===== config.mk =====
export PLATFORM = ihp-sg13g2
export DESIGN_NAME = spi_bit_engine
export DESIGN_NICKNAME = d
export VERILOG_FILES = /design/src/rtl/spi_pkg.sv /design/src/rtl/spi_sck_gen.sv /design/src/rtl/spi_bit_engine.sv
export SDC_FILE = /design/constraint.sdc
export NUM_CORES = 1
export LEC_CHECK = 0
export ABC_AREA = 0
export ABC_CLOCK_PERIOD_IN_PS = 1400
export BUFFER_PORTS_ARGS = -buffer_cell sg13g2_buf_4
export CAP_MARGIN = 20
export CORE_MARGIN = 20
export CORE_UTILIZATION = 53
export CTS_BUF_LIST = sg13g2_buf_8 sg13g2_buf_16
export DETAILED_ROUTE_END_ITERATION = 6
export PLACE_DENSITY = 0.79
export SLEW_MARGIN = 5
export SYNTH_ARGS = -nofsm -noshare
export SYNTH_HDL_FRONTEND = slang
export SYNTH_SLANG_ARGS = --single-unit
export TNS_END_PERCENT = 100

===== constraint.sdc =====
create_clock -name clock -period 1.4 [get_ports clock]
set_clock_uncertainty 0.1 [all_clocks]
set_input_delay 0.07 -clock clock [delete_from_list [all_inputs] [get_ports clock]]
set_output_delay 0.07 -clock clock [all_outputs]
set_load 0.01 [all_outputs]

===== src/rtl/spi_pkg.sv =====
// Shared definitions for the SPI bit engine and its SCK divider.
//   spi_state_e : transaction FSM states
//   SPI_CPOL / SPI_CPHA : SPI mode-0 clock polarity and phase
//   LEN_W       : width of the bit-length fields and counters
//   min_len()   : clamp helper used when latching the write length
package spi_pkg;

  typedef enum logic [2:0] {
    ST_IDLE,
    ST_CS_SETUP,
    ST_SHIFT,
    ST_CS_HOLD,
    ST_DONE
  } spi_state_e;

  // Mode 0: SCK idles low, data sampled on the leading (rising) edge.
  localparam logic SPI_CPOL = 1'b0;
  localparam logic SPI_CPHA = 1'b0;

  localparam int LEN_W = 24;

  function automatic logic [LEN_W-1:0] min_len(input logic [LEN_W-1:0] a,
                                               input logic [LEN_W-1:0] b);
    return (a < b) ? a : b;
  endfunction

endpackage


===== src/rtl/spi_sck_gen.sv =====
// SCK divider for the SPI bit engine.
// A single phase counter is reused for the chip-select setup window, every
// bit period of the shift phase and the chip-select hold window.
// Ports:
//   clock, rst_n  : clock and asynchronous active-low reset
//   setup         : engine is in CS_SETUP (count CLK_DIV/2 cycles)
//   shift         : engine is in SHIFT (count CLK_DIV cycles per bit)
//   hold          : engine is in CS_HOLD (count CLK_DIV/2 cycles)
//   spi_sck       : serial clock, idle level SPI_CPOL
//   clk_en        : bit-boundary strobe (last setup cycle, last cycle of a bit)
//   sample        : MISO capture strobe, the cycle ending in the SCK sample edge
//   hold_end      : last cycle of the CS hold window
module spi_sck_gen
  import spi_pkg::*;
#(
  parameter int CLK_DIV = 4
) (
  input  logic clock,
  input  logic rst_n,
  input  logic setup,
  input  logic shift,
  input  logic hold,
  output logic spi_sck,
  output logic clk_en,
  output logic sample,
  output logic hold_end
);

  localparam int HALF      = CLK_DIV / 2;
  localparam int PW        = (CLK_DIV > 2) ? $clog2(CLK_DIV) : 1;
  localparam int SAMPLE_PH = SPI_CPHA ? (CLK_DIV - 1) : (HALF - 1);

  logic [PW-1:0] ph_q, ph_d;
  logic          last_half, last_full;

  // Half-period windows (setup/hold) wrap at HALF, bit periods at CLK_DIV;
  // the counter parks at zero outside these states so SHIFT always starts
  // on phase 0.
  always_comb begin
    last_half = (ph_q == PW'(HALF - 1));
    last_full = (ph_q == PW'(CLK_DIV - 1));
    ph_d      = '0;
    if (setup || hold) begin
      ph_d = last_half ? '0 : ph_q + PW'(1);
    end else if (shift) begin
      ph_d = last_full ? '0 : ph_q + PW'(1);
    end
  end

  always_ff @(posedge clock or negedge rst_n) begin
    if (!rst_n) begin
      ph_q <= '0;
    end else begin
      ph_q <= ph_d;
    end
  end

  assign spi_sck  = (shift && (ph_q >= PW'(HALF))) ? ~SPI_CPOL : SPI_CPOL;
  assign clk_en   = (setup && last_half) || (shift && last_full);
  assign sample   = shift && (ph_q == PW'(SAMPLE_PH));
  assign hold_end = hold && last_half;

endmodule


===== src/rtl/spi_bit_engine.sv =====
// SPI mode-0 master bit engine.
// Runs one transaction of req_len SCK bits per request: CS setup, shift,
// CS hold, then a one-cycle done. TX bytes are pulled through a
// ready/valid handshake at byte boundaries; RX bytes are presented with a
// one-cycle rd_vld pulse.
// Ports:
//   clock, rst_n            : clock and asynchronous active-low reset
//   request                 : start level, sampled only in IDLE
//   req_len, req_wr_len     : total SCK bits, bits sourced from wr_data
//   busy, done              : transaction in progress, end pulse
//   wr_data, wr_vld, wr_ready : TX byte handshake
//   clk_en                  : bit-boundary strobe
//   rd_data, rd_vld         : last complete RX byte and its update pulse
//   wr_underflow            : sticky flag, a TX byte was missing
//   spi_cs_n, spi_sck, spi_mosi, spi_miso : SPI pins
module spi_bit_engine
  import spi_pkg::*;
#(
  parameter int DSIZE   = 8,
  parameter int CLK_DIV = 4
) (
  input  logic             clock,
  input  logic             rst_n,
  input  logic             request,
  input  logic [LEN_W-1:0] req_len,
  input  logic [LEN_W-1:0] req_wr_len,
  output logic             busy,
  output logic             done,
  input  logic [DSIZE-1:0] wr_data,
  input  logic             wr_vld,
  output logic             wr_ready,
  output logic             clk_en,
  output logic [DSIZE-1:0] rd_data,
  output logic             rd_vld,
  output logic             wr_underflow,
  output logic             spi_cs_n,
  output logic             spi_sck,
  output logic             spi_mosi,
  input  logic             spi_miso
);

  localparam int PW = (DSIZE > 1) ? $clog2(DSIZE) : 1;

  spi_state_e       state_q, state_d;
  logic [LEN_W-1:0] len_q, len_d;
  logic [LEN_W-1:0] wr_len_q, wr_len_d;
  logic [LEN_W-1:0] bit_idx_q, bit_idx_d;
  logic [PW-1:0]    pos_q, pos_d;
  logic [PW-1:0]    rx_cnt_q, rx_cnt_d;
  logic [DSIZE-1:0] tx_sr_q, tx_sr_d;
  logic [DSIZE-1:0] rx_sr_q, rx_sr_d;
  logic [DSIZE-1:0] rd_data_q, rd_data_d;
  logic             rd_vld_q, rd_vld_d;
  logic             mosi_q, mosi_d;
  logic             uf_q, uf_d;
  logic [DSIZE-1:0] tx_byte;
  logic             sample, hold_end;

  spi_sck_gen #(
    .CLK_DIV(CLK_DIV)
  ) u_sck_gen (
    .clock   (clock),
    .rst_n   (rst_n),
    .setup   (state_q == ST_CS_SETUP),
    .shift   (state_q == ST_SHIFT),
    .hold    (state_q == ST_CS_HOLD),
    .spi_sck (spi_sck),
    .clk_en  (clk_en),
    .sample  (sample),
    .hold_end(hold_end)
  );

  // bit_idx counts bits already launched, so it also names the next bit;
  // pos tracks that bit's position inside its byte.
  assign wr_ready = ((state_q == ST_CS_SETUP) || (state_q == ST_SHIFT)) &&
                    (pos_q == '0) && (bit_idx_q < wr_len_q);

  // Next-state, TX launch and RX capture. Each clk_en launches the next
  // bit; the clk_en that finds every bit launched closes the last period.
  always_comb begin
    state_d   = state_q;
    len_d     = len_q;
    wr_len_d  = wr_len_q;
    bit_idx_d = bit_idx_q;
    pos_d     = pos_q;
    rx_cnt_d  = rx_cnt_q;
    tx_sr_d   = tx_sr_q;
    rx_sr_d   = rx_sr_q;
    rd_data_d = rd_data_q;
    rd_vld_d  = 1'b0;
    mosi_d    = mosi_q;
    uf_d      = uf_q;
    tx_byte   = wr_vld ? wr_data : '0;

    if (sample) begin
      rx_sr_d = {rx_sr_q[DSIZE-2:0], spi_miso};
      if (rx_cnt_q == PW'(DSIZE - 1)) begin
        rd_data_d = {rx_sr_q[DSIZE-2:0], spi_miso};
        rd_vld_d  = 1'b1;
        rx_cnt_d  = '0;
      end else begin
        rx_cnt_d = rx_cnt_q + PW'(1);
      end
    end

    case (state_q)
      ST_IDLE: begin
        if (request) begin
          len_d     = req_len;
          wr_len_d  = min_len(req_wr_len, req_len);
          uf_d      = 1'b0;
          bit_idx_d = '0;
          pos_d     = '0;
          rx_cnt_d  = '0;
          mosi_d    = 1'b0;
          state_d   = (req_len == '0) ? ST_DONE : ST_CS_SETUP;
        end
      end
      ST_CS_SETUP, ST_SHIFT: begin
        if (clk_en) begin
          if (bit_idx_q == len_q) begin
            mosi_d  = 1'b0;
            state_d = ST_CS_HOLD;
          end else begin
            // A missing byte is replaced by zeros rather than stalling SCK.
            if (wr_ready) begin
              if (!wr_vld) begin
                uf_d = 1'b1;
              end
              mosi_d  = tx_byte[DSIZE-1];
              tx_sr_d = tx_byte << 1;
            end else if (bit_idx_q < wr_len_q) begin
              mosi_d  = tx_sr_q[DSIZE-1];
              tx_sr_d = tx_sr_q << 1;
            end else begin
              mosi_d = 1'b0;
            end
            bit_idx_d = bit_idx_q + LEN_W'(1);
            pos_d     = (pos_q == PW'(DSIZE - 1)) ? '0 : pos_q + PW'(1);
            state_d   = ST_SHIFT;
          end
        end
      end
      ST_CS_HOLD: begin
        if (hold_end) begin
          state_d = ST_DONE;
        end
      end
      ST_DONE: begin
        state_d = ST_IDLE;
      end
      default: begin
        state_d = ST_IDLE;
      end
    endcase
  end

  always_ff @(posedge clock or negedge rst_n) begin
    if (!rst_n) begin
      state_q   <= ST_IDLE;
      len_q     <= '0;
      wr_len_q  <= '0;
      bit_idx_q <= '0;
      pos_q     <= '0;
      rx_cnt_q  <= '0;
      tx_sr_q   <= '0;
      rx_sr_q   <= '0;
      rd_data_q <= '0;
      rd_vld_q  <= 1'b0;
      mosi_q    <= 1'b0;
      uf_q      <= 1'b0;
    end else begin
      state_q   <= state_d;
      len_q     <= len_d;
      wr_len_q  <= wr_len_d;
      bit_idx_q <= bit_idx_d;
      pos_q     <= pos_d;
      rx_cnt_q  <= rx_cnt_d;
      tx_sr_q   <= tx_sr_d;
      rx_sr_q   <= rx_sr_d;
      rd_data_q <= rd_data_d;
      rd_vld_q  <= rd_vld_d;
      mosi_q    <= mosi_d;
      uf_q      <= uf_d;
    end
  end

  assign busy         = (state_q != ST_IDLE);
  assign done         = (state_q == ST_DONE);
  assign spi_cs_n     = !((state_q == ST_CS_SETUP) || (state_q == ST_SHIFT) ||
                          (state_q == ST_CS_HOLD));
  assign spi_mosi     = mosi_q;
  assign rd_data      = rd_data_q;
  assign rd_vld       = rd_vld_q;
  assign wr_underflow = uf_q;

endmodule


; ---- After elaboration in Yosys (flattened, before gate mapping)
; Cells that the tools add are included.
[word_totals]
ff_bits = 109
inputBits = 61
out_inout_bits = 17
[classes]
n_addsub = 4
order_cmp = 3
eq_ne = 15
mux = 41
bitwise = 1
n_reduce_logical = 26
[op_table]
columns = cell, count
row1 = 24-bit 2-to-1 mux, 4
row2 = 24-bit < comparator, 2
row3 = 24-bit one-hot mux with 2 select lines, 1
row4 = 3-bit 2-to-1 mux, 12
row5 = "24-bit by 1-bit adder with 24-bit output, second input constant", 1
row6 = 24-bit equality test, 1
row7 = 24-bit logical NOT, 1
row8 = 8-bit 2-to-1 mux, 3
row9 = 1-bit 2-to-1 mux, 13
row10 = "2-bit inequality test, second input constant", 6
row11 = "3-bit equality test, second input constant", 3
row12 = 3-bit one-hot mux with 3 select lines, 1
row13 = 2-bit 2-to-1 mux, 4
row14 = 4-bit AND reduction, 2
row15 = 1-bit logical AND, 7
row16 = "3-bit by 1-bit adder with 3-bit output, second input constant", 2
row17 = "3-bit by 2-bit equality test with 1-bit output, second input constant", 2
row18 = 3-bit logical NOT, 2
row19 = 3-bit one-hot mux with 2 select lines, 1
row20 = 3-bit AND reduction, 2
row21 = 6-bit AND reduction, 1
row22 = 1-bit logical OR, 4
row23 = 1-bit one-hot mux with 2 select lines, 2
row24 = 2-bit AND reduction, 2
row25 = 10 further kinds, 11

; ---- Depth between registers and ports, before layout
; Gate-level depths: netlist of run 1.
[depth]
ltp_word = 8
ltp_mapped = 10

; ---- By module
; A second synthesis of run 1 with hierarchy kept.
[unflattened]
hier_cells = 883
area_unflattened_um2 = 13379.2
[by_module_without_submodules]
columns = module, n_inst, cells_per_inst, area_per_inst_um2, seq_area_each_um2
row1 = spi_bit_engine, 1, 869, 13148.8, 5192.8
row2 = spi_sck_gen, 1, 14, 230.4, 98.0

; ---- Worst setup path before layout of run 1
; No wires, ideal clock.
[synth_path]
path_type = register to register
start = reg bit_idx_q[12]
end = reg tx_sr_q[2]
setup_time_ns = 0.122
t_arrival_ns = 1.261
required_ns = 1.178
path_slack_ns = -0.083
path_stages_with_launch = 11
path_buffers = 3
cell_sequence = dfrbpq_1 > buf_4 > xnor2_1 > nand4_1 > nor4_2 > a21o_1 > buf_4 > nor3_1 > o21ai_1 > buf_8 > mux2_1
[synth_via]
elab_chain_cells = 4
[synth_lines]
columns = item, line
row1 = "start, declared", spi_bit_engine.sv:47  ; logic [LEN_W-1:0] bit_idx_q, bit_idx_d;
row2 = "start signal, assigned", spi_bit_engine.sv:176  ; bit_idx_q <= bit_idx_d;
row3 = 24-bit < comparator, "spi_bit_engine.sv:76, spi_bit_engine.sv:132"
row4 = 1-bit logical AND, spi_bit_engine.sv:76  ; (pos_q == '0) && (bit_idx_q < wr_len_q);
row5 = 2-bit nonzero test (no line), -
row6 = 4-bit AND reduction (no line), -
row7 = "end signal, assigned", spi_bit_engine.sv:179  ; tx_sr_q <= tx_sr_d;
row8 = "end, declared", spi_bit_engine.sv:50  ; logic [DSIZE-1:0] tx_sr_q, tx_sr_d;
; Parallel ways exist; a longest one is shown, timed or not.
; A chain may end at the register's enable or synchronous reset.

; ---- Worst setup path in the final report of run 1
[layout_path]
start = reg bit_idx_q[14]
end = out wr_ready
[layout_via]
elab_chain_cells = 2
[layout_lines]
columns = item, line
row1 = 24-bit < comparator, spi_bit_engine.sv:76
row2 = 1-bit logical AND, spi_bit_engine.sv:76
row3 = "end, declared", spi_bit_engine.sv:31  ; output logic wr_ready,
; No other way between the ends.

==> impl_metrics.json, run 1 <==
{
  "fillers": 935,
  "die_y_um": 191.1,
  "worstSetupStartpoint": "bit_idx_q[14]",
  "dieArea_um2": 36500,
  "die_x_um": 191.1,
  "drv_slew": 0,
  "wl_um": 27740,
  "finalCriticalPeriod_ps": 1781,
  "nets": 1122,
  "fin_total_pwr_w": 0.01267,
  "setup_viol": 53,
  "holdCritStartpoint": "req_len[7]",
  "start_util_pct": 54.43,
  "fanout_violations": 1,
  "multi_input_comb_area_um2": 6064,
  "peakVddDrop_uv": 14570,
  "hold_violations": 0,
  "n_antenna_cell": 0,
  "grt_pass1_wl_um": 43060,
  "grt_setup_unrepaired": "yes",
  "synth_area_leaders": "dfrbpq_1, mux2_1, o21ai_1",
  "area_growth_pct": 33.97,
  "critPathKind": "flop to output pin",
  "relSlewSlack_pct": 89.65,
  "gp_congestion": 0.5732,
  "clk_pin_slew_ps": 30,
  "crit_family": "buffers and inverters",
  "endpoint_kind": "output pin",
  "clock-sinks": 108,
  "overflow": 0,
  "cts_made_buffers": 17,
  "syn_inst": 724,
  "avgViaCountPerCell": 6.161,
  "firstDrtPassIters": 5,
  "leakage_nw": 515.7,
  "port-buffer-count": 77,
  "worst_path_max_delay_cell": "dfrbpq_2",
  "seq_area_frac_synth_pct": 43.75,
  "status": "finished, violations left",
  "core_um2": 22220,
  "fmax_ghz": 0.5615,
  "reg2reg_from": "bit_idx_q[1]",
  "whs_path_depth": 4,
  "grt_pass1_vias": 6623,
  "violations": "fanout limit, setup timing",
  "cts_tree": "done",
  "syn_area_um2": 12090,
  "yosysWarnings": 1,
  "cts_buffer_depth": 2,
  "synth_top_area_share_pct": 43.75,
  "dp_hpwl_um": 20930,
  "clk_latency_ps": 300,
  "wl_per_cell_um": 26.10,
  "worstRegToRegCells": 9,
  "synth_nets": 785,
  "crit_arrival_ps": 1610,
  "powerDensity_nw_per_um2": 781.8,
  "r2r-end": "pos_q[1]",
  "cp_max_fo": 4,
  "hp-class": "primary input to flop",
  "grt_max_degree": 17,
  "crit_chain": "nor2b_2, a221oi_1, buf_2, nor2b_2, a22oi_1, a221oi_1, buf_2, buf_1, o21ai_1, nor2_1, buf_4",
  "seqCellArea_um2": 5316,
  "rows": 39,
  "critical_path.endpoint": "wr_ready",
  "fin_tns_setup_ps": -7624,
  "vias": 6549,
  "ys_types": 34,
  "max_stage_delay_ps": 190,
  "tightest_slew_ps": 259.6,
  "drive_gt1_share_pct": 17.03,
  "drc": 0,
  "clockRootBuffer": "buf_8",
  "htreeDepth": 4,
  "drv_cap": 0,
  "start_kind": "flop",
  "fin_crit_sh_pct": 127.2,
  "cp.required_ps": 1230,
  "fin_ws_ps": -380.9,
  "synth-seq-cells": 108,
  "worst-path-buf-inv": 4,
  "ios": 78,
  "grt_antenna_before_repair": 0,
  "ff2ff_setup_slack_ps": -240,
  "drt_iter0_markers": 379,
  "gr-usage-all-layers_pct": 10.15,
  "avgSynthCellArea_um2": 16.70,
  "ant_nets": 0,
  "nWellTaps": 0,
  "yosysTopAreaCell": "dfrbpq_1",
  "path_depth": 11
}
==> tightest hold or removal path, delay by kind of cell <==
kind,cells,cell delay (ps)
AO/OA/AOI/OAI,1,70
buffers and inverters,2,130
multiplexers,1,110
==> cell families after synthesis <==
family                 synth area share, %
multiplexers                         12.15
buffers and inverters                6.857
AO/OA/AOI/OAI                        9.196
flip-flops                           43.75
AND/OR/NAND/NOR                      21.32
XOR/XNOR                             6.722
==> worst min-delay path by stage <==
| stage | end | slack (ps) |
|---|---|---|
| after CTS | wr_len_q[6] | 0.9 |
| after detailed placement | rd_data[0] | 170 |
| final | wr_len_q[7] | 20 |
| after global routing | wr_len_q[3] | 10 |
| after floorplan | bit_idx_q[0] | 70 |
| after global placement | u_sck_gen.ph_q[0] | 170 |
==> registers in the layout (all words and copies together), names as in the netlist <==
name / flops
spi_mosi: 1
u_sck_gen.ph_q: 2
rd_vld: 1
wr_underflow: 1
bit_idx_q: 24
len_q: 24
state_q: 3
tx_sr_q: 7
rx_sr_q: 7
rd_data: 8
pos_q: 3
rx_cnt_q: 3
wr_len_q: 24
==> metal layers <==
layer	vias to the layer above	global-route usage, %	routed length, µm
Metal1	3269	-	-
Metal2	3001	25.30	13930
Metal3	279	14.97	11540
Metal4	0	1.780	2275
Metal5	-	0	0
==> repair_timing <==
item,in CTS,in global routing
endpoints found under the setup margin,79,92
hold buffers,36,1
endpoints found under the hold margin,39,1
gates resized for setup,26,30
pin swaps,25,41
setup buffers,14,8
==> synthesized netlist by cell type <==
master	n
or3_1	2
dfrbpq_1	108
nor2_1	42
a221oi_1	10
xor2_1	19
inv_1	43
buf_2	13
and3_2	1
nor3_1	10
a21oi_1	18
or2_1	4
nand2_1	46
nand2b_2	1
buf_4	14
and4_1	4
o21ai_1	66
a21o_1	11
nor4_2	3
nand3b_1	7
mux2_1	81
buf_1	15
nor2b_1	23
or4_1	6
and2_1	12
xnor2_1	37
and3_1	6
buf_8	7
nor4_1	10
nand2_2	2
nand2b_1	43
a22oi_1	6
nor2_2	1
nand3_1	23
nand4_1	30
==> through the flow <==
stage	util, %	hold slack (ps)	cells	setup slack, ps	instance area, µm²
floorplan	-	67.01	724	-42.17	12110
global placement	65.31	171.6	992	-213.8	14510
detailed placement	65.31	172.6	992	-242.5	14510
CTS	72.30	0.8774	1060	-341.1	16060
global route	72.91	10.49	1063	-529.9	16200
finish	72.91	18.41	1063	-380.9	16200
==> power by group <==
part / switching, W / internal [W] / total, W
combinational: 0.00185 / 0.00221 / 0.00406
sequential: 0.000487 / 0.00553 / 0.00602
clock: 0.000873 / 0.00172 / 0.00259
==> layout make-up <==
cell class                 count  share of cell area, %
multi-input combinational    524                  37.43
sequential                   108                  32.81
timing repair buffer         367                  23.52
clock buffer                  17                  4.625
inverter                      43                  1.478
clock inverter                 4                 0.1344
==> cells in the final DEF (no fill, tap or decap), types with 14 or more instances in the layout <==
cell type	n
buf_2	31
nor2_1	42
xnor2_1	37
buf_4	81
nand2_1	43
a21oi_1	18
buf_1	208
nand4_1	30
xor2_1	19
dfrbpq_2	14
nand3_1	23
nor2b_1	19
mux2_1	81
inv_1	44
dfrbpq_1	94
dlygate4sd3_1	34
buf_16	16
o21ai_1	66
nand2b_1	43
Power figures use the tool's default switching activity.
==> inputs of run 2 (changes only) <==
--- a/config.mk
+++ b/config.mk
@@ -14,6 +14,7 @@
 export CTS_BUF_LIST = sg13g2_buf_8 sg13g2_buf_16
 export DETAILED_ROUTE_END_ITERATION = 6
 export PLACE_DENSITY = 0.79
+export REMOVE_ABC_BUFFERS = 1
 export SLEW_MARGIN = 5
 export SYNTH_ARGS = -nofsm -noshare
 export SYNTH_HDL_FRONTEND = slang
==> impl_metrics.json, run 2 (synthesis results as in run 1) <==
{
  "rows": 39,
  "wl_metal4_um": 2098,
  "fin_crit_sh_pct": 127.4,
  "ant_nets": 0,
  "grt_pass1_wl_um": 44160,
  "leakage_nw": 503.9,
  "firstDrtPassIters": 5,
  "drv_slew": 0,
  "ff2ff_setup_slack_ps": -300,
  "clock-sinks": 108,
  "fin_area_um2": 16630,
  "hold_violations": 0,
  "nets": 1149,
  "seqCellArea_um2": 5318,
  "mostFrequentLayoutCell": "buf_1",
  "fmax_ghz": 0.5605,
  "worstRegToRegCells": 14,
  "core_um2": 22220,
  "wl_per_cell_um": 26.23,
  "relSlewSlack_pct": 87.74,
  "crit_arrival_ps": 1610,
  "area_growth_pct": 37.48,
  "drv_cap": 0,
  "cts_tree": "done",
  "drive_gt1_share_pct": 17.43,
  "endpoint_kind": "output pin",
  "gr-usage-all-layers_pct": 10.53,
  "gp_congestion": 0.5590,
  "die_y_um": 191.1,
  "fin_ws_ps": -384.1,
  "dp_hpwl_um": 21910,
  "fin_tns_setup_ps": -7716,
  "cts_made_buffers": 17,
  "whs_path_depth": 4,
  "hold_end": "wr_len_q[15]",
  "wl_metal3_um": 12060,
  "cts_buffer_depth": 2,
  "drt_iter0_markers": 532,
  "start_kind": "flop",
  "hold_ws_ps": 16.20,
  "port-buffer-count": 77,
  "layout.cells.non_filler": 1090,
  "avgViaCountPerCell": 6.069,
  "status": "finished, violations left",
  "cp.required_ps": 1230,
  "wl_um": 28590,
  "place_ws_ps": -217.1,
  "dieArea_um2": 36500,
  "fillers": 891,
  "reg2reg_from": "wr_len_q[6]",
  "hp-class": "primary input to flop",
  "nWellTaps": 0,
  "n_antenna_cell": 0,
  "grt_setup_unrepaired": "yes",
  "ios": 78,
  "die_x_um": 191.1,
  "drc": 0,
  "fanout_violations": 1,
  "grt_antenna_before_repair": 0,
  "clk_pin_slew_ps": 30,
  "setup_viol": 38,
  "start_util_pct": 54.43,
  "violations": "fanout limit, setup timing",
  "peakVddDrop_uv": 10480,
  "multi_input_comb_area_um2": 6062,
  "metal2_length_um": 14420,
  "dp.cells": 988,
  "tightest_slew_ps": 307.4,
  "top_regs": "bit_idx_q (24), len_q (24), wr_len_q (24)",
  "clockRootBuffer": "buf_8",
  "grt_max_degree": 17,
  "cp_max_fo": 2,
  "critPathKind": "flop to output pin",
  "vias": 6615,
  "clk_latency_ps": 300,
  "final_cell_mix": "buf_1, dfrbpq_1, mux2_1",
  "powerDensity_nw_per_um2": 767.4,
  "post_dp_cell_area_um2": 14600,
  "htreeDepth": 4,
  "holdCritStartpoint": "req_wr_len[15]",
  "r2r-end": "wr_underflow",
  "overflow": 0,
  "grt_pass1_vias": 6708,
  "finalCriticalPeriod_ps": 1784
}
[run 2: changes by cell type in the layout (fill, tap and decap cells not counted), moves of 2 or more]
cell / delta
dlygate4sd3_1: +4
nor2b_2: -2
dlygate4sd2_1: +6
buf_4: -2
a21oi_2: +2
buf_8: +10
a21oi_1: -2
nor2b_1: +2
buf_1: +10
[run 2: worst max-delay path, stage by stage, from the launching register on]
cell	delay [ps]
dfrbpq_1	180
nand2b_1	80
buf_1	90
nand4_1	180
nand4_1	100
nor2_1	50
a221oi_1	170
buf_2	130
buf_1	70
o21ai_1	70
nor2_1	80
buf_4	110
[run 2: layout make-up]
class	instances	share of cell area, %
multi-input cells	524	36.46
flip-flops and latches	108	31.99
repair buffers	394	25.46
clock buffers	17	4.507
inverters	43	1.451
clock inverters	4	0.1310
[run 2: worst max path at each step]
stage / start / endpoint / slack, ps / cells after the start
final: wr_len_q[6] / wr_ready / -380 / 11
after global routing: wr_len_q[7] / wr_ready / -500 / 12
after CTS: wr_len_q[5] / wr_ready / -410 / 9
after detailed placement: bit_idx_q[9] / pos_q[1] / -220 / 10
after global placement: bit_idx_q[8] / bit_idx_q[19] / -180 / 8
after floorplan: state_q[1] / bit_idx_q[17] / -1270 / 6
[run 2: metrics by stage]
step / total power (W) / util (%)
final: 0.01276 / 74.82
after global routing: 0.01332 / 74.82
after CTS: 0.01262 / 73.68
after detailed placement: 0.009886 / 65.69
after global placement: 0.009671 / 65.65
after floorplan: 0.008193 / -
[run 2: where the power goes]
| part | total, W | switching, W | internal, W |
|---|---|---|---|
| clock network | 0.00259 | 0.000866 | 0.00172 |
| logic | 0.00417 | 0.00188 | 0.00229 |
| registers | 0.00600 | 0.000471 | 0.00553 |
[run 2: what timing repair did]
item	4_1_cts	5_1_grt
endpoints found under the setup margin	55	79
pin swaps	21	52
hold buffers	45	2
gates resized for setup	23	46
hold endpoints to repair	49	1
setup buffers	27	17
[run 2: layer usage]
layer   part of all wire [%]  vias up  GRT usage [%]
Metal1                     -     3316              -
Metal2                    50     3021          26.51
Metal3                    42      269          15.74
Metal4                   7.3        9          1.298
Metal5                 0.063        -              0
